Note: the PDK is modified. The flow below ran on IHP SG13G2 with a modified .lib file, in which the cells' delays, pin capacitances and power were randomly rescaled. The results are therefore not those of the original IHP SG13G2. The other PDK files (.lef, .gds, wire RC) are unchanged.

===== src/rtl/wb_pkg.sv =====
// Shared widths and the FIFO entry type for the register-file writeback arbiter.
package wb_pkg;
    localparam int REGS_NUM   = 32;
    localparam int REGS_WIDTH = 32;
    localparam int DEPTH      = 4;
    localparam int AW         = $clog2(REGS_NUM);
    localparam int AW_F       = $clog2(DEPTH);
    localparam int CW         = AW_F + 1;

    typedef struct packed {
        logic                  valid;
        logic [AW-1:0]         addr;
        logic [REGS_WIDTH-1:0] data;
    } wb_entry_t;

    typedef wb_entry_t [DEPTH-1:0] wb_array_t;

    // True when a still-valid buffered entry targets register a.
    function automatic logic addr_pending(input wb_array_t e, input logic [AW-1:0] a);
        logic hit;
        hit = 1'b0;
        for (int i = 0; i < DEPTH; i++) begin
            if (e[i].valid && (e[i].addr == a)) hit = 1'b1;
        end
        return hit;
    endfunction
endpackage


===== src/rtl/regfile_wb_arbiter_if.sv =====
// Bus bundle between the execute units, the writeback arbiter and the register file.
interface regfile_wb_arbiter_if;
    import wb_pkg::*;

    logic                  alu_valid;
    logic [AW-1:0]         alu_waddr;
    logic [REGS_WIDTH-1:0] alu_wdata;
    // LSU: a transfer happens on any cycle where lsu_valid && lsu_ready are both high at the rising edge.
    logic                  lsu_valid;
    logic                  lsu_ready;
    logic [AW-1:0]         lsu_waddr;
    logic [REGS_WIDTH-1:0] lsu_wdata;
    logic                  we;
    logic [AW-1:0]         waddr;
    logic [REGS_WIDTH-1:0] wdata;
    logic [AW-1:0]         chk_ra;
    logic [AW-1:0]         chk_rb;
    logic                  busy_ra;
    logic                  busy_rb;
    logic [CW-1:0]         fifo_count;

    modport master (
        output alu_valid, alu_waddr, alu_wdata,
        output lsu_valid, lsu_waddr, lsu_wdata, chk_ra, chk_rb,
        input  lsu_ready, we, waddr, wdata, busy_ra, busy_rb, fifo_count
    );

    modport slave (
        input  alu_valid, alu_waddr, alu_wdata,
        input  lsu_valid, lsu_waddr, lsu_wdata, chk_ra, chk_rb,
        output lsu_ready, we, waddr, wdata, busy_ra, busy_rb, fifo_count
    );
endinterface


===== src/rtl/wb_fifo.sv =====
// Circular buffer of pending LSU writes with kill-by-address; popped and unused slots read as invalid.
module wb_fifo
    import wb_pkg::*;
(
    input  logic          clk,
    input  logic          arstn,
    input  logic          push,
    input  wb_entry_t     push_entry,
    input  logic          pop,
    input  logic          kill_en,
    input  logic [AW-1:0] kill_addr,
    output wb_array_t     entries,
    output wb_entry_t     head,
    output logic          empty,
    output logic          full,
    output logic [CW-1:0] count
);
    wb_array_t     mem_q, mem_d;
    logic [CW-1:0] wr_ptr_q, wr_ptr_d;
    logic [CW-1:0] rd_ptr_q, rd_ptr_d;

    assign empty   = (wr_ptr_q == rd_ptr_q);
    assign full    = (wr_ptr_q[AW_F] != rd_ptr_q[AW_F]) &&
                     (wr_ptr_q[AW_F-1:0] == rd_ptr_q[AW_F-1:0]);
    assign count   = wr_ptr_q - rd_ptr_q;
    assign head    = mem_q[rd_ptr_q[AW_F-1:0]];
    assign entries = mem_q;

    // Kill first so a same-cycle push to the killed address lands valid.
    always_comb begin
        mem_d    = mem_q;
        wr_ptr_d = wr_ptr_q;
        rd_ptr_d = rd_ptr_q;
        for (int i = 0; i < DEPTH; i++) begin
            if (kill_en && (mem_q[i].addr == kill_addr)) mem_d[i].valid = 1'b0;
        end
        if (pop && !empty) begin
            mem_d[rd_ptr_q[AW_F-1:0]].valid = 1'b0;
            rd_ptr_d = rd_ptr_q + CW'(1);
        end
        if (push && !full) begin
            mem_d[wr_ptr_q[AW_F-1:0]] = push_entry;
            wr_ptr_d = wr_ptr_q + CW'(1);
        end
    end

    always_ff @(posedge clk or negedge arstn) begin
        if (!arstn) begin
            mem_q    <= '0;
            wr_ptr_q <= '0;
            rd_ptr_q <= '0;
        end else begin
            mem_q    <= mem_d;
            wr_ptr_q <= wr_ptr_d;
            rd_ptr_q <= rd_ptr_d;
        end
    end
endmodule


===== src/rtl/regfile_wb_arbiter.sv =====
// Writeback arbiter: ALU has priority, LSU results queue in wb_fifo, busy flags cover RAW hazards.
module regfile_wb_arbiter
    import wb_pkg::*;
(
    input  logic               clk,
    input  logic               arstn,
    regfile_wb_arbiter_if.slave bus
);
    logic                  we_q, we_d;
    logic [AW-1:0]         waddr_q, waddr_d;
    logic [REGS_WIDTH-1:0] wdata_q, wdata_d;

    logic          alu_wr, lsu_push, bypass, fifo_push, pop;
    logic          empty, full;
    wb_entry_t     head, push_entry;
    wb_array_t     entries;
    logic [CW-1:0] count;

    assign alu_wr     = bus.alu_valid && (bus.alu_waddr != '0);
    assign lsu_push   = bus.lsu_valid && !full && (bus.lsu_waddr != '0);
    // An idle port with nothing queued lets the LSU result skip the FIFO.
    assign bypass     = lsu_push && !alu_wr && empty;
    assign fifo_push  = lsu_push && !bypass;
    assign push_entry = '{valid: 1'b1, addr: bus.lsu_waddr, data: bus.lsu_wdata};

    wb_fifo u_fifo (
        .clk        (clk),
        .arstn      (arstn),
        .push       (fifo_push),
        .push_entry (push_entry),
        .pop        (pop),
        .kill_en    (alu_wr),
        .kill_addr  (bus.alu_waddr),
        .entries    (entries),
        .head       (head),
        .empty      (empty),
        .full       (full),
        .count      (count)
    );

    always_comb begin
        we_d    = 1'b0;
        waddr_d = waddr_q;
        wdata_d = wdata_q;
        pop     = 1'b0;
        if (alu_wr) begin
            we_d    = 1'b1;
            waddr_d = bus.alu_waddr;
            wdata_d = bus.alu_wdata;
        end else if (!empty) begin
            pop = 1'b1;
            if (head.valid) begin
                we_d    = 1'b1;
                waddr_d = head.addr;
                wdata_d = head.data;
            end
        end else if (bypass) begin
            we_d    = 1'b1;
            waddr_d = bus.lsu_waddr;
            wdata_d = bus.lsu_wdata;
        end
    end

    always_ff @(posedge clk or negedge arstn) begin
        if (!arstn) begin
            we_q    <= 1'b0;
            waddr_q <= '0;
            wdata_q <= '0;
        end else begin
            we_q    <= we_d;
            waddr_q <= waddr_d;
            wdata_q <= wdata_d;
        end
    end

    assign bus.we         = we_q;
    assign bus.waddr      = waddr_q;
    assign bus.wdata      = wdata_q;
    assign bus.lsu_ready  = !full;
    assign bus.fifo_count = count;
    assign bus.busy_ra    = (bus.chk_ra != '0) &&
                            (addr_pending(entries, bus.chk_ra) || (we_q && (waddr_q == bus.chk_ra)));
    assign bus.busy_rb    = (bus.chk_rb != '0) &&
                            (addr_pending(entries, bus.chk_rb) || (we_q && (waddr_q == bus.chk_rb)));
endmodule


===== src/flat_wrapper.sv =====
// flat-port wrapper written by rule: the top's interface ports become plain ports
module regfile_wb_arbiter_flat import wb_pkg::*;
  (clk, arstn, bus_alu_valid, bus_alu_waddr, bus_alu_wdata, bus_lsu_valid, bus_lsu_waddr, bus_lsu_wdata, bus_chk_ra, bus_chk_rb, bus_lsu_ready, bus_we, bus_waddr, bus_wdata, bus_busy_ra, bus_busy_rb, bus_fifo_count);
  regfile_wb_arbiter_if bus_i ();
  input  logic clk;
  input  logic arstn;
  input wire logic [$bits(bus_i.alu_valid)-1:0] bus_alu_valid;
  input wire logic [$bits(bus_i.alu_waddr)-1:0] bus_alu_waddr;
  input wire logic [$bits(bus_i.alu_wdata)-1:0] bus_alu_wdata;
  input wire logic [$bits(bus_i.lsu_valid)-1:0] bus_lsu_valid;
  input wire logic [$bits(bus_i.lsu_waddr)-1:0] bus_lsu_waddr;
  input wire logic [$bits(bus_i.lsu_wdata)-1:0] bus_lsu_wdata;
  input wire logic [$bits(bus_i.chk_ra)-1:0] bus_chk_ra;
  input wire logic [$bits(bus_i.chk_rb)-1:0] bus_chk_rb;
  output wire logic [$bits(bus_i.lsu_ready)-1:0] bus_lsu_ready;
  output wire logic [$bits(bus_i.we)-1:0] bus_we;
  output wire logic [$bits(bus_i.waddr)-1:0] bus_waddr;
  output wire logic [$bits(bus_i.wdata)-1:0] bus_wdata;
  output wire logic [$bits(bus_i.busy_ra)-1:0] bus_busy_ra;
  output wire logic [$bits(bus_i.busy_rb)-1:0] bus_busy_rb;
  output wire logic [$bits(bus_i.fifo_count)-1:0] bus_fifo_count;
  assign bus_i.alu_valid = bus_alu_valid;
  assign bus_i.alu_waddr = bus_alu_waddr;
  assign bus_i.alu_wdata = bus_alu_wdata;
  assign bus_i.lsu_valid = bus_lsu_valid;
  assign bus_i.lsu_waddr = bus_lsu_waddr;
  assign bus_i.lsu_wdata = bus_lsu_wdata;
  assign bus_i.chk_ra = bus_chk_ra;
  assign bus_i.chk_rb = bus_chk_rb;
  assign bus_lsu_ready = bus_i.lsu_ready;
  assign bus_we = bus_i.we;
  assign bus_waddr = bus_i.waddr;
  assign bus_wdata = bus_i.wdata;
  assign bus_busy_ra = bus_i.busy_ra;
  assign bus_busy_rb = bus_i.busy_rb;
  assign bus_fifo_count = bus_i.fifo_count;
  regfile_wb_arbiter u_core (.clk(clk), .arstn(arstn), .bus(bus_i));
endmodule

===== config.mk =====
export PLATFORM = ihp-sg13g2
export DESIGN_NAME = regfile_wb_arbiter_flat
export DESIGN_NICKNAME = d
export VERILOG_FILES = /design/src/rtl/wb_pkg.sv /design/src/rtl/regfile_wb_arbiter_if.sv /design/src/rtl/wb_fifo.sv /design/src/rtl/regfile_wb_arbiter.sv /design/src/flat_wrapper.sv
export SDC_FILE = /design/constraint.sdc
export NUM_CORES = 1
export LEC_CHECK = 0
export BUFFER_PORTS_ARGS = -buffer_cell sg13g2_buf_2
export CAP_MARGIN = 0
export CORE_UTILIZATION = 58
export DETAILED_ROUTE_END_ITERATION = 16
export LIB_FILES = /design/modified/sg13g2_stdcell_typ_1p20V_25C.lib
export PLACE_DENSITY_LB_ADDON = 0.1
export SYNTH_ARGS = -nofsm -noshare
export SYNTH_HDL_FRONTEND = slang
export SYNTH_HIERARCHICAL = 1
export SYNTH_SLANG_ARGS = --single-unit

===== constraint.sdc =====
create_clock -name clk -period 1.4 [get_ports clk]
set_input_delay 0.14 -clock clk [delete_from_list [all_inputs] [get_ports clk]]
set_output_delay 0.14 -clock clk [all_outputs]
set_load 0.05 [all_outputs]

===== ihp-sg13g2_excerpts/config.mk =====
# Some lines of ihp-sg13g2/config.mk
# A value set with ?= is a default, which the design's own settings replace.
export DONT_USE_CELLS += \
sg13g2_lgcp_1 \
sg13g2_sighold \
sg13g2_slgcp_1 \
sg13g2_dfrbp_2
export IO_PLACER_V ?= Metal2
export IO_PLACER_H ?= Metal3
export CORE_MARGIN ?= 17.5
export PLACE_DENSITY ?= 0.65
export MIN_ROUTING_LAYER    ?= Metal2
export MAX_ROUTING_LAYER    ?= Metal5

===== ihp-sg13g2_excerpts/tech.lef =====
# Some lines of ihp-sg13g2/lef/sg13g2_tech.lef
LAYER Metal1
  TYPE ROUTING ;
  DIRECTION HORIZONTAL ;
  PITCH 0.42 ;
  WIDTH 0.16 ;
END Metal1
LAYER Metal2
  TYPE ROUTING ;
  DIRECTION VERTICAL ;
  PITCH 0.48 ;
  WIDTH 0.20 ;
END Metal2
LAYER Metal3
  TYPE ROUTING ;
  DIRECTION HORIZONTAL ;
  PITCH 0.42 ;
  WIDTH 0.20 ;
END Metal3
LAYER Metal4
  TYPE ROUTING ;
  DIRECTION VERTICAL ;
  PITCH 0.48 ;
  WIDTH 0.20 ;
END Metal4
LAYER Metal5
  TYPE ROUTING ;
  DIRECTION HORIZONTAL ;
  PITCH 0.42 ;
  WIDTH 0.20 ;
END Metal5
# Some lines of ihp-sg13g2/lef/sg13g2_stdcell.lef
SITE CoreSite
  CLASS CORE ;
  SIZE 0.48 BY 3.78 ;
END CoreSite

===== ihp-sg13g2_excerpts/setRC.tcl =====
# Some lines of ihp-sg13g2/setRC.tcl
# kohm/um and pF/um, for estimates until the routed wires are extracted.
set_layer_rc -layer Metal2 -resistance 2.53519E-03 -capacitance 1.69121E-04
set_layer_rc -layer Metal3 -resistance 1.54329E-03 -capacitance 1.82832E-04
set_layer_rc -layer Metal4 -resistance 6.31424E-04 -capacitance 1.66454E-04
set_layer_rc -layer Metal5 -resistance 6.84051E-04 -capacitance 8.57431E-05
set_wire_rc -signal -resistance 2.07259E-03 -capacitance 1.73072E-04
set_wire_rc -clock -resistance 2.48603E-03 -capacitance 1.44812E-04

===== ihp-sg13g2_excerpts/modified/cells.lib =====
/* modified .lib (not the original values) */
/* Excerpt of the modified library that the flow read. It holds, for a selection of cell families,
   the type with the most total area after synthesis of the first run. Some cells of the worst setup
   path after synthesis of the first run are included. Delay tables are given for some arcs of that
   path, cut to the rows and columns near its slews and loads. Where several tables fit an arc's
   edges, the slowest sets its delay; tables that set no delay on this path are left out. Further
   tables are examples, with their first few index points only. Everything else is left out. */
/* /design/modified/sg13g2_stdcell_typ_1p20V_25C.lib (modified) */
library (sg13g2_stdcell_typ_1p20V_25C) {
  delay_model : table_lookup;
  capacitive_load_unit (1,pf);
  leakage_power_unit : "1pW";
  time_unit : "1ns";
  voltage_unit : "1V";
  nom_voltage : 1.2;
  power_lut_template (POWER_7x7ds1) {
    variable_1 : input_transition_time;
    variable_2 : total_output_net_capacitance;
  }
  lu_table_template (TIMING_DELAY_7x7ds1) {
    variable_1 : input_net_transition;
    variable_2 : total_output_net_capacitance;
  }
  power_lut_template (passive_POWER_7x1ds1) {
    variable_1 : input_transition_time;
  }
  cell (sg13g2_a21oi_1) {
    area : 9.072;
    cell_leakage_power : 81.2787;
    pin (Y) {
      direction : "output";
      function : "!((A1*A2)+B1)";
      timing () {
        related_pin : "A1";
        timing_sense : negative_unate;
        timing_type : combinational;
        cell_fall (TIMING_DELAY_7x7ds1) {
          index_1 ("0.0966, 0.174");
          index_2 ("0.001, 0.0234");
          values ( \
            "0.0370616, 0.095195", \
            "0.0469078, 0.115147" \
          );
        }
      }
    }
    pin (A1) {
      direction : "input";
      capacitance : 0.00373726;
      rise_capacitance : 0.00370254;
      fall_capacitance : 0.00377198;
    }
    pin (A2) {
      direction : "input";
      capacitance : 0.00378137;
      rise_capacitance : 0.00383882;
      fall_capacitance : 0.00372392;
    }
    pin (B1) {
      direction : "input";
      capacitance : 0.00356908;
      rise_capacitance : 0.00365651;
      fall_capacitance : 0.00348166;
    }
  }
  cell (sg13g2_and3_1) {
    area : 12.7008;
    cell_leakage_power : 76.2642;
    pin (X) {
      direction : "output";
      function : "(A*B*C)";
      timing () {
        related_pin : "A";
        timing_sense : positive_unate;
        timing_type : combinational;
        cell_rise (TIMING_DELAY_7x7ds1) {
          index_1 ("0.0186, 0.0966, 0.174");
          index_2 ("0.001, 0.0234");
          values ( \
            "0.0647283, 0.119166", \
            "0.087624, 0.142429", \
            "0.104291, 0.160201" \
          );
        }
      }
    }
    pin (A) {
      direction : "input";
      capacitance : 0.00304286;
      rise_capacitance : 0.00303432;
      fall_capacitance : 0.0030514;
    }
    pin (B) {
      direction : "input";
      capacitance : 0.00301729;
      rise_capacitance : 0.00306784;
      fall_capacitance : 0.00296675;
    }
    pin (C) {
      direction : "input";
      capacitance : 0.00302698;
      rise_capacitance : 0.00309193;
      fall_capacitance : 0.00296202;
    }
  }
  cell (sg13g2_buf_1) {
    area : 7.2576;
    pin (X) {
      direction : "output";
      function : "A";
      timing () {
        related_pin : "A";
        timing_sense : positive_unate;
        timing_type : combinational;
        cell_rise (TIMING_DELAY_7x7ds1) {
          index_1 ("0.0186, 0.0966, 0.174");
          index_2 ("0.001, 0.0234, 0.039, 0.0648");
          values ( \
            "0.0457248, 0.10609, 0.14618, 0.212353", \
            "0.0763364, 0.13729, 0.177445, 0.243515", \
            "0.095485, 0.157117, 0.197196, 0.263377" \
          );
        }
      }
    }
    pin (A) {
      direction : "input";
      capacitance : 0.00278397;
      rise_capacitance : 0.00282006;
      fall_capacitance : 0.00274788;
    }
  }
  cell (sg13g2_buf_8) {
    area : 23.5872;
    cell_leakage_power : 512.591;
    pin (X) {
      direction : "output";
      function : "A";
    }
    pin (A) {
      direction : "input";
      capacitance : 0.0105359;
      rise_capacitance : 0.0107119;
      fall_capacitance : 0.0103599;
    }
  }
  cell (sg13g2_dfrbpq_1) {
    area : 48.9888;
    cell_leakage_power : 301.204;
    pin (Q) {
      direction : "output";
      function : "IQ";
      timing () {
        related_pin : "CLK";
        timing_sense : non_unate;
        timing_type : rising_edge;
        cell_rise (TIMING_DELAY_7x7ds1) {
          index_1 ("0.0186, 0.0966, 0.174");
          index_2 ("0.001, 0.0234, 0.039");
          values ( \
            "0.109418, 0.155089, 0.18541", \
            "0.135718, 0.181791, 0.212194", \
            "0.153686, 0.199675, 0.23007" \
          );
        }
      }
    }
    pin (CLK) {
      direction : "input";
      capacitance : 0.00285277;
      rise_capacitance : 0.00305843;
      fall_capacitance : 0.00261283;
      internal_power () {
        rise_power (passive_POWER_7x1ds1) {
          index_1 ("0.0186, 0.0966, 0.174");
          values ( \
            "0.00773276, 0.00746235, 0.00748083" \
          );
        }
      }
    }
    pin (D) {
      direction : "input";
      capacitance : 0.00146221;
      rise_capacitance : 0.00145182;
      fall_capacitance : 0.00147261;
    }
    pin (RESET_B) {
      direction : "input";
      capacitance : 0.00523926;
      rise_capacitance : 0.00524949;
      fall_capacitance : 0.00523073;
    }
    ff (IQ,IQN) {
      clear : "RESET_B'";
      clocked_on : "CLK";
      next_state : "D";
    }
  }
  cell (sg13g2_inv_1) {
    area : 5.4432;
    cell_leakage_power : 31.5016;
    pin (Y) {
      direction : "output";
      function : "!(A)";
      timing () {
        related_pin : "A";
        timing_sense : negative_unate;
        timing_type : combinational;
        cell_rise (TIMING_DELAY_7x7ds1) {
          index_1 ("0.0186, 0.0966");
          index_2 ("0.001, 0.0234");
          values ( \
            "0.0211816, 0.0874438", \
            "0.0410284, 0.1312" \
          );
        }
      }
    }
    pin (A) {
      direction : "input";
      capacitance : 0.00260938;
      rise_capacitance : 0.00265647;
      fall_capacitance : 0.0025623;
    }
  }
  cell (sg13g2_mux2_1) {
    area : 18.144;
    cell_leakage_power : 115.779;
    pin (X) {
      direction : "output";
      function : "(!S*A0)+(S*A1)";
      timing () {
        related_pin : "S";
        timing_sense : negative_unate;
        timing_type : combinational;
        when : "(A0 * !A1)";
        cell_fall (TIMING_DELAY_7x7ds1) {
          index_1 ("0.0186, 0.0966");
          index_2 ("0.001, 0.0234");
          values ( \
            "0.0803921, 0.118717", \
            "0.0997554, 0.138038" \
          );
        }
      }
      internal_power () {
        related_pin : "S";
        rise_power (POWER_7x7ds1) {
          index_1 ("0.0186, 0.0966, 0.174");
          index_2 ("0.001, 0.0234");
          values ( \
            "0.00880447, 0.00917365", \
            "0.00871587, 0.00906633", \
            "0.0086856, 0.00896739" \
          );
        }
      }
    }
    pin (A0) {
      direction : "input";
      capacitance : 0.00247469;
      rise_capacitance : 0.00251248;
      fall_capacitance : 0.00243689;
    }
    pin (A1) {
      direction : "input";
      capacitance : 0.0025673;
      rise_capacitance : 0.00260494;
      fall_capacitance : 0.00252966;
    }
    pin (S) {
      direction : "input";
      capacitance : 0.00449478;
      rise_capacitance : 0.00453597;
      fall_capacitance : 0.00445359;
    }
  }
  cell (sg13g2_nand3_1) {
    area : 9.072;
    cell_leakage_power : 38.3613;
    pin (Y) {
      direction : "output";
      function : "!(A*B*C)";
      timing () {
        related_pin : "C";
        timing_sense : negative_unate;
        timing_type : combinational;
        cell_fall (TIMING_DELAY_7x7ds1) {
          index_1 ("0.0186, 0.0966");
          index_2 ("0.001, 0.0234");
          values ( \
            "0.0337191, 0.113583", \
            "0.0489068, 0.13202" \
          );
        }
      }
    }
    pin (A) {
      direction : "input";
      capacitance : 0.00267819;
      rise_capacitance : 0.00271164;
      fall_capacitance : 0.00264473;
    }
    pin (B) {
      direction : "input";
      capacitance : 0.00279883;
      rise_capacitance : 0.00289687;
      fall_capacitance : 0.00270079;
    }
    pin (C) {
      direction : "input";
      capacitance : 0.00277063;
      rise_capacitance : 0.00288323;
      fall_capacitance : 0.00265802;
    }
  }
  cell (sg13g2_nor2b_1) {
    area : 9.072;
    cell_leakage_power : 96.3909;
    pin (Y) {
      direction : "output";
      function : "!(A+!B_N)";
      timing () {
        related_pin : "A";
        timing_sense : negative_unate;
        timing_type : combinational;
        cell_rise (TIMING_DELAY_7x7ds1) {
          index_1 ("0.0186, 0.0966");
          index_2 ("0.001, 0.0234, 0.039");
          values ( \
            "0.0335559, 0.159684, 0.245343", \
            "0.0553414, 0.193192, 0.278961" \
          );
        }
      }
    }
    pin (A) {
      direction : "input";
      capacitance : 0.00333277;
      rise_capacitance : 0.00341701;
      fall_capacitance : 0.00324852;
    }
    pin (B_N) {
      direction : "input";
      capacitance : 0.00258316;
      rise_capacitance : 0.00261759;
      fall_capacitance : 0.00254874;
    }
  }
  cell (sg13g2_o21ai_1) {
    area : 9.072;
    cell_leakage_power : 49.3896;
    pin (Y) {
      direction : "output";
      function : "!((A1+A2)*B1)";
      timing () {
        related_pin : "A1";
        timing_sense : negative_unate;
        timing_type : combinational;
        cell_rise (TIMING_DELAY_7x7ds1) {
          index_1 ("0.0186, 0.0966, 0.174");
          index_2 ("0.001, 0.0234, 0.039");
          values ( \
            "0.0568153, 0.190083, 0.281336", \
            "0.0810461, 0.217627, 0.309121", \
            "0.0968014, 0.2412, 0.333029" \
          );
        }
      }
    }
    pin (A1) {
      direction : "input";
      capacitance : 0.00333783;
      rise_capacitance : 0.00342954;
      fall_capacitance : 0.00324613;
    }
    pin (A2) {
      direction : "input";
      capacitance : 0.00330719;
      rise_capacitance : 0.00349226;
      fall_capacitance : 0.00312212;
    }
    pin (B1) {
      direction : "input";
      capacitance : 0.00317753;
      rise_capacitance : 0.00326662;
      fall_capacitance : 0.00308844;
    }
  }
  cell (sg13g2_or4_1) {
    area : 14.5152;
    cell_leakage_power : 65.7778;
    pin (X) {
      direction : "output";
      function : "(A+B+C+D)";
      timing () {
        related_pin : "C";
        timing_sense : positive_unate;
        timing_type : combinational;
        cell_rise (TIMING_DELAY_7x7ds1) {
          index_1 ("0.0186, 0.0966");
          index_2 ("0.001, 0.0234");
          values ( \
            "0.0341351, 0.0703345", \
            "0.0554953, 0.0920695" \
          );
        }
      }
    }
    pin (A) {
      direction : "input";
      capacitance : 0.00256197;
      rise_capacitance : 0.00257501;
      fall_capacitance : 0.00254893;
    }
    pin (B) {
      direction : "input";
      capacitance : 0.00247218;
      rise_capacitance : 0.00250693;
      fall_capacitance : 0.00243744;
    }
    pin (C) {
      direction : "input";
      capacitance : 0.00243975;
      rise_capacitance : 0.00249022;
      fall_capacitance : 0.00238929;
    }
    pin (D) {
      direction : "input";
      capacitance : 0.00235847;
      rise_capacitance : 0.0024617;
      fall_capacitance : 0.00225523;
    }
  }
  cell (sg13g2_tiehi) {
    area : 7.2576;
    cell_leakage_power : 36.001;
    pin (L_HI) {
      direction : "output";
      function : "1";
    }
  }
  cell (sg13g2_xnor2_1) {
    area : 14.5152;
    pin (Y) {
      direction : "output";
      function : "!(A^B)";
      timing () {
        related_pin : "A";
        timing_sense : non_unate;
        timing_type : combinational;
        cell_rise (TIMING_DELAY_7x7ds1) {
          index_1 ("0.0186, 0.0966");
          index_2 ("0.001, 0.0234");
          values ( \
            "0.0369893, 0.126762", \
            "0.0557177, 0.148636" \
          );
        }
      }
    }
    pin (A) {
      direction : "input";
      capacitance : 0.00539692;
      rise_capacitance : 0.00542878;
      fall_capacitance : 0.00536506;
    }
    pin (B) {
      direction : "input";
      capacitance : 0.00488478;
      rise_capacitance : 0.00490523;
      fall_capacitance : 0.00486433;
    }
  }
  cell (sg13g2_xor2_1) {
    area : 14.5152;
    cell_leakage_power : 155.246;
    pin (X) {
      direction : "output";
      function : "(A^B)";
      internal_power () {
        related_pin : "B";
        rise_power (POWER_7x7ds1) {
          index_1 ("0.0186, 0.0966, 0.174");
          index_2 ("0.001, 0.0234");
          values ( \
            "0.00608567, 0.00572708", \
            "0.00548886, 0.00544131", \
            "0.00535556, 0.0053737" \
          );
        }
      }
    }
    pin (A) {
      direction : "input";
      capacitance : 0.00551546;
      rise_capacitance : 0.0055811;
      fall_capacitance : 0.0054498;
    }
    pin (B) {
      direction : "input";
      capacitance : 0.00493019;
      rise_capacitance : 0.0050081;
      fall_capacitance : 0.00485227;
    }
  }
}

(results with the modified .lib)
=== Use of the excerpt's cells after synthesis of the first run ===
{| class="wikitable"
|+ Cells by type
! library cell !! number !! area (um^2)
|-
| dfrbpq_1 || 196 || 9601.8
|-
| mux2_1 || 192 || 3483.6
|-
| xor2_1 || 52 || 754.8
|-
| a21oi_1 || 69 || 626.0
|-
| xnor2_1 || 29 || 420.9
|-
| nor2b_1 || 39 || 353.8
|-
| buf_8 || 7 || 165.1
|-
| nand3_1 || 14 || 127.0
|-
| buf_1 || 16 || 116.1
|-
| inv_1 || 19 || 103.4
|-
| and3_1 || 4 || 50.8
|-
| o21ai_1 || 5 || 45.4
|-
| or4_1 || 2 || 29.0
|-
| tiehi || 1 || 7.3
|-
| types not in the excerpt (15) || 146 || 2490.9
|-
| total || 791 || 18376.0
|}

=== Worst setup path after synthesis of the first run, arc by arc ===
Ideal clock, no wire load.

* Kind: register to register
* Launch clock arrival: 0.0000 ns

{| class="wikitable"
|+ Arcs
! library cell !! timing arc !! transitions !! slew at the input (ns) !! output load (pF) !! arc delay (ns)
|-
| dfrbpq_1 || CLK -> Q || rise -> rise || 0.0000 || 0.0168 || 0.1353
|-
| buf_8 || A -> X || rise -> rise || 0.0545 || 0.0315 || 0.0785
|-
| xnor2_1 || A -> Y || rise -> rise || 0.0282 || 0.0109 || 0.0791
|-
| nand3_1 || C -> Y || rise -> fall || 0.0842 || 0.0082 || 0.0730
|-
| inv_1 || A -> Y || fall -> rise || 0.0577 || 0.0028 || 0.0375
|-
| buf_1 || A -> X || rise -> rise || 0.0287 || 0.0314 || 0.1307
|-
| buf_1 || A -> X || rise -> rise || 0.1250 || 0.0368 || 0.1789
|-
| a21oi_1 || A1 -> Y || rise -> fall || 0.1453 || 0.0135 || 0.0792
|-
| inv_1 || A -> Y || fall -> rise || 0.0617 || 0.0059 || 0.0496
|-
| or4_1 || C -> X || rise -> rise || 0.0416 || 0.0028 || 0.0434
|-
| buf_1 || A -> X || rise -> rise || 0.0144 || 0.0140 || 0.0791
|-
| buf_8 || A -> X || rise -> rise || 0.0609 || 0.0458 || 0.0865
|-
| buf_4 || A -> X || rise -> rise || 0.0347 || 0.0454 || 0.1065
|-
| mux2_1 || S -> X || rise -> fall || 0.0567 || 0.0015 || 0.0907
|}

* Arrival: 1.2480 ns
* Data required time: 1.3180 ns
* Setup slack: 0.0700 ns

(results with the modified .lib)
==> results of run 1 <==
through the flow:
step,instance area (um2),hold slack [ps],cells,util (%),power (W)
6_report,22760,30.22,1115,73.69,0.02491
5_1_grt,22760,13.44,1115,73.69,0.02613
4_1_cts,22720,5.176,1115,73.57,0.02484
3_5_place_dp,20010,197.6,991,64.79,0.01972
3_3_place_gp,20010,196.8,991,64.79,0.01936
2_1_floorplan,18400,191.1,794,-,0.01699
report_power, final:
group / internal, W / total [W] / switching, W
Combinational: 0.00550 / 0.0105 / 0.00505
Sequential: 0.00812 / 0.00946 / 0.00135
Clock: 0.00307 / 0.00490 / 0.00183
what timing repair did:
item / CTS / global route
endpoints found under the setup margin: 2 / 2
hold endpoints to repair: 182 / 0
hold buffers: 71 / 0
gates resized for setup: 4 / 7
setup buffers: 0 / 0
pin swaps: 0 / 0
sequential cells by signal (all words and copies together), names as in the netlist:
signal                  flops
u_core/u_fifo/entries     152
u_core/bus.wdata           32
u_core/bus.waddr            5
u_core/u_fifo/rd_ptr_q      3
u_core/u_fifo/wr_ptr_q      3
u_core/bus.we               1
cell usage in the layout, fill, tap and decap left out, types with 4 or more instances in the layout:
master | Yosys | routed
buf_1 | 16 | 91
xor2_1 | 52 | 52
buf_16 | 0 | 16
and2_1 | 5 | 5
a221oi_1 | 4 | 4
tiehi | 1 | 4
a22oi_1 | 7 | 7
and3_1 | 4 | 4
dfrbpq_1 | 196 | 195
xnor2_1 | 29 | 29
nand2_1 | 6 | 6
nor4_1 | 15 | 15
buf_8 | 7 | 43
dlygate4sd3_1 | 0 | 71
nor2_1 | 34 | 34
o21ai_1 | 5 | 5
inv_1 | 19 | 19
a21oi_1 | 69 | 69
nor2b_1 | 39 | 39
buf_2 | 17 | 147
mux2_1 | 192 | 192
mux4_1 | 38 | 38
nand3_1 | 14 | 14
per-layer routing:
layer	global-route usage [%]	wire length (um)
Metal3	16.21	15420
Metal4	0.3896	1166
Metal2	28.49	20570
Metal5	0	17
worst max-delay path, stage by stage (launching register included):
cell      delay (ps)
dfrbpq_1         220
buf_8            130
nor2b_1          140
o21ai_1          100
xnor2_1           90
buf_4            140
cell families (layout without fill, tap and decap cells):
group	Yosys count	in the layout	synth area share, %
mux	230	230	26.84
flops	196	196	52.25
simple gates	129	129	6.369
compound gates	85	85	4.383
xor+xnor	81	81	6.398
buf+inv	69	390	3.722
other cells	1	4	0.03950
cell type report:
cell class              instances  area, um2
tie cells                       4      29.03
fillers                      1212       8125
clock buffers                  53       1540
flip-flops and latches        196       9604
multi-input cells             525       8083
inverters                      19      103.4
repair buffers                318       3397
how the worst min path moves through the flow:
stage | to | cells past startpoint
4_1_cts | u_core/bus.waddr[0] | 4
2_1_floorplan | u_core/u_fifo/wr_ptr_q[2] | 1
6_report | u_core/bus.waddr[0] | 4
3_5_place_dp | u_core/u_fifo/entries[45] | 1
5_1_grt | u_core/bus.waddr[0] | 4
3_3_place_gp | u_core/u_fifo/entries[54] | 1
==> results.ini, run 1 <==
[outcome]
status = finished with violations
violations = fanout limit

[synth]
syn_inst = 791
synth_warnings = 5
ys.flop_type = dfrbpq_1
ys_seq_elements = 196
yosysSeqAreaShare_pct = 52.25
synthTopCellsByCount = 196 x dfrbpq_1, 192 x mux2_1, 69 x a21oi_1
syn_area_per_cell_um2 = 23.23
synth_area_leader_cell = dfrbpq_1
synth_top_area_share_pct = 52.25
yosys.cell_count.top_type = dfrbpq_1
ys_types = 29
netlist_area_mm2 = 0.01838
synth.area.top_cells = dfrbpq_1 52%, mux2_1 19%, mux4_1 7.9%

[power_and_ir_drop]
ir_worst_vdd_uv = 19630
p_leak_nw = 448.7
power_density_mw_per_mm2 = 1095

[job]
drv_cap = 0

[worst_setup_path]
crit_path_end = bus_fifo_count[2]
worstPathRequired_ps = 1260
critical_path.max_fanout = 8
reg2reg_to = u_core/u_fifo/entries[84]
critPathKind = flip-flop to primary output
end_kind = primary output
crit_arrival_ps = 1180
cp-start-kind = flip-flop
critPathLaunch = u_core/u_fifo/rd_ptr_q[0]
r2r_start = u_core/u_fifo/rd_ptr_q[0]
r2r_setup_slack_ps = 100
reg2reg_depth = 11

[drt]
drc = 0
drtIter0Drc = 389
drt-pass1-iter-count = 4
wirelength_mm = 37.17
ant_nets = 0
wl_per_cell_um = 33.34
via_per_inst = 6.686
num_vias = 7455

[clock_network]
clock_path_buffers = 3
clk_pin_slew_ps = 30
cts_num_sinks = 196
htree_levels = 5
cts_tree = built
clk_latency_ps = 370
cts_root_buf = buf_8
cts_buffers = 49

[timing]
clock_skew_ps = 8.344
period_needed_ps = 1316
relSlewSlack_pct = 88.01
rsz0062_at_grt = no
drv_fanout = 1
fin_tns_setup_ps = 0
fmax_ghz = 0.7602
finalHoldViolations = 0
setup_violations = 0
tightest_slew_ps = 300.6
finalCritPeriodShare_pct = 93.96
slew_violations = 0
fin_ws_ps = 84.50

[floorplanning]
die_w_um = 213.0
tap_cells = 0
rows = 46
core_mm2 = 0.03088
fp.dieH_um = 213.0
ios = 132
dieArea_mm2 = 0.04537
initial_utilization_pct = 59.51

[global_routing]
antenna_found_initial = 0
grt.total_usage_pct = 10.94
grt_overflow = 0
grt_pass1_wl_mm = 58.19
grt_max_degree = 17
grt_pass1_vias = 8093

[worst_hold_path]
hold_start = bus_alu_waddr[0]
hold_class = primary input to flip-flop

[final_layout]
layout.nets = 1201
drive_gt1_share_pct = 18.83
antenna_cells = 0
area_growth_pct = 23.83

[placed_design]
portBuffers = 131
place_worst_setup_slack_ps = 123.7
routabilityCongestion = 0.5455
dpl.hpwl_mm = 27.50

No activity file was read; power rests on OpenSTA's default activity.
==> run 2, diff against run 1 <==
Settings changed: BUFFER_PORTS_ARGS -buffer_cell sg13g2_buf_2 to not set, CORE_UTILIZATION 58 to 62, DONT_BUFFER_PORTS set to 1.
(results with the modified .lib)
==> run 2 against run 1 <==
The run ends with hold timing, fanout limit unresolved. Clock skew shrank 2.6 ps. Final cell count decreased by 15%. Final area down 6.3%. Sequential share of layout area up 2.9 points. Setup slack got worse by 21 ps. Via count fell by 8.0%. Non-clock buffer count fell by 164. Clock power about the same. Clock-buffer cell count did not move. Power is 3.0% lower. Die area fell by 5.4%.
==> results.ini, run 2 (synthesis gave the netlist of run 1 again) <==
[placed_design]
routabilityCongestion = 0.5212  ; was 0.5455
dpl.hpwl_mm = 24.44  ; was 27.50 mm
portBuffers = 0  ; was 131
placed_area_mm2 = 0.01845  ; was 0.02001 mm2

[global_routing]
grt.metal2_usage_pct = 26.90  ; was 28.49%
grt.total_usage_pct = 10.97  ; was 10.94%
grt_overflow = 0  ; unchanged
antenna_found_initial = 0  ; unchanged
metal4_usage_pct = 0.4556  ; was 0.3896%
grt_pass1_vias = 7265  ; was 8093
top_usage_layer = Metal2  ; unchanged
grt_pass1_wl_mm = 53.96  ; was 58.19 mm
grtUsagemetal3_pct = 17.48  ; was 16.21%
grt_max_degree = 197  ; was 17

[worst_setup_path]
worstPathCellList = buf_2 -> buf_8 -> nor2b_1 -> o21ai_1 -> xnor2_1  ; was buf_8 -> nor2b_1 -> o21ai_1 -> xnor2_1 -> buf_4
end_kind = primary output  ; unchanged
worstPathRequired_ps = 1260  ; about the same
crit_arrival_ps = 1200  ; was 1180 ps
cp_top_family = XOR/XNOR gates  ; was buffers and inverters
cp_num_buf_inv = 2  ; unchanged
critPathLaunch = u_core/u_fifo/rd_ptr_q[1]  ; was u_core/u_fifo/rd_ptr_q[0]
r2r_start = u_core/u_fifo/rd_ptr_q[0]  ; unchanged
critPathKind = flip-flop to primary output  ; unchanged
max_stage_delay_ps = 280  ; was 220 ps
critical_path.max_fanout = 8  ; unchanged
r2r_setup_slack_ps = 90  ; was 100 ps
slowest_stage = xnor2_1  ; was dfrbpq_1
cp-start-kind = flip-flop  ; unchanged

[worst_hold_path]
hold_class = primary input to asynchronous set/reset pin  ; was primary input to flip-flop

[final_layout]
layout_common_cells = 192 x mux2_1, 192 x dfrbpq_1, 79 x dlygate4sd3_1  ; was 195 x dfrbpq_1, 192 x mux2_1, 147 x buf_2
fillers = 1099  ; was 1212
fin_util_pct = 72.96  ; was 73.69%
largest_register_ffs = 152  ; unchanged
area_growth_pct = 16.05  ; was 23.83%
layout.nets = 1037  ; was 1201
antenna_cells = 0  ; unchanged
design_area_mm2 = 0.02133  ; was 0.02276 mm2
drive_gt1_share_pct = 8.938  ; was 18.83%

[power_and_ir_drop]
ir_worst_vdd_uv = 14660  ; was 19630 uV
p_sw_share_pct = 32.97  ; was 33.02%
pwr-share-clk_pct = 20.4  ; was 19.7%
p_comb_share_pct = 36.4  ; was 42.3%
p_leak_nw = 431.7  ; was 448.7 nW
p_seq_share_pct = 43.2  ; was 38.0%
p_switching_w = 0.007966  ; was 0.008226 W
power_density_mw_per_mm2 = 1133  ; was 1095 mW/mm2
power.internal_w = 0.01619  ; was 0.01668 W

[clock_network]
cts_buffers = 49  ; unchanged
cts_root_buf = buf_8  ; unchanged
clk_pin_slew_ps = 30  ; about the same
cts_num_sinks = 196  ; unchanged
post-cts-setup-buffer-count = 0  ; unchanged
clk_latency_ps = 360  ; was 370 ps
cts_tree = built  ; unchanged
clock_path_buffers = 3  ; unchanged
htree_levels = 5  ; unchanged

[timing]
finalCritPeriodShare_pct = 95.43  ; was 93.96%
fmax_ghz = 0.7485  ; was 0.7602 GHz
relSlewSlack_pct = 74.80  ; was 88.01%
setup_violations = 0  ; unchanged
drv_fanout = 2  ; was 1
slew_violations = 0  ; unchanged
rsz0062_at_grt = no  ; unchanged
finalHoldViolations = 166  ; was 0
fin_tns_setup_ps = 0  ; unchanged
period_needed_ps = 1336  ; was 1316 ps
tightest_slew_ps = 631.7  ; was 300.6 ps
clock_skew_ps = 5.711  ; was 8.344 ps
whs_ps = -114.7  ; was 30.22 ps

[drt]
drt-pass1-iter-count = 4  ; unchanged
wirelength_mm = 35.87  ; was 37.17 mm
route.metal3.wl_mm = 16.04  ; was 15.42 mm
drc = 0  ; unchanged
wl_metal2_mm = 18.72  ; was 20.57 mm
num_vias = 6857  ; was 7455
via_per_inst = 7.210  ; was 6.686
wl_per_cell_um = 37.72  ; was 33.34 um
ant_nets = 0  ; unchanged
wl_metal4_mm = 1.069  ; was 1.166 mm
drtIter0Drc = 473  ; was 389

[floorplanning]
dieArea_mm2 = 0.04292  ; was 0.04537 mm2
fp.dieH_um = 207.2  ; was 213.0 um
core_mm2 = 0.02923  ; was 0.03088 mm2
tap_cells = 0  ; unchanged
rows = 45  ; was 46
initial_utilization_pct = 62.87  ; was 59.51%
die_w_um = 207.2  ; was 213.0 um
ios = 132  ; unchanged

[outcome]
status = finished with violations  ; unchanged
violations = hold timing, fanout limit  ; was fanout limit

[job]
drv_cap = 0  ; unchanged

==> run 2: changes by cell type in the layout (fill, tap and decap cells not counted) <==
cell / delta
dlygate4sd3_1: +8
buf_1: -43
buf_8: -6
buf_2: -123
dfrbpq_1: -3
nor2b_1: -1
dfrbpq_2: +3
nor2b_2: +1
==> run 2: layout make-up <==
class	instances	area, um2	area share, %
multi-input cells	525	8087	37.92
repair buffers	154	1958	9.180
clock buffers	53	1540	7.223
inverters	19	103.4	0.4849
tie cells	4	29.03	0.1361
flip-flops and latches	196	9609	45.06
==> run 2: path summary, 6_finish.rpt <==
path / end / cells past startpoint
worst max-delay path: bus_fifo_count[2] / 5
worst min-delay path: u_core/bus.wdata[18] / 0
worst max register to register: u_core/bus.wdata[1] / 8
worst min register to register: u_core/u_fifo/entries[76] / 1
max in group asynchronous: u_core/u_fifo/entries[126] / 1
min in group clk: u_core/u_fifo/wr_ptr_q[1] / 7
==> run 2: metal layers <==
layer | vias up | part of all wire (%)
Metal1 | 3347 | -
Metal2 | 3342 | 52
Metal3 | 162 | 45
Metal4 | 6 | 3.0
Metal5 | - | 0.12
==> run 2: through the flow <==
step / hold WS (ps) / worst slack, ps / total power [W] / cells
floorplan: 191.1 / 70.02 / 0.01699 / 794
global placement: 196.8 / 138.0 / 0.01858 / 819
detailed placement: 197.7 / 108.9 / 0.01888 / 819
CTS: -86.92 / 21.23 / 0.02413 / 949
global route: 5.278 / 0.8775 / 0.02528 / 951
finish: -114.7 / 63.99 / 0.02416 / 951
==> run 2: what timing repair did <==
item | 4_1_cts | 5_1_grt
gates resized for setup | 7 | 7
hold endpoints to repair | 275 | 25
endpoints found under the setup margin | 2 | 5
pin swaps | 1 | 3
hold buffers | 77 | 2
==> run 2: power groups by stage <==
| stage | clock network [W] | registers (W) | logic [W] |
|---|---|---|---|
| detailed placement | 0 | 0.0104 | 0.00848 |
| global route | 0.00519 | 0.0107 | 0.00942 |
| global placement | 0 | 0.0103 | 0.00826 |
| CTS | 0.00497 | 0.0104 | 0.00874 |
| floorplan | 0 | 0.00980 | 0.00719 |
| finish | 0.00493 | 0.0104 | 0.00880 |
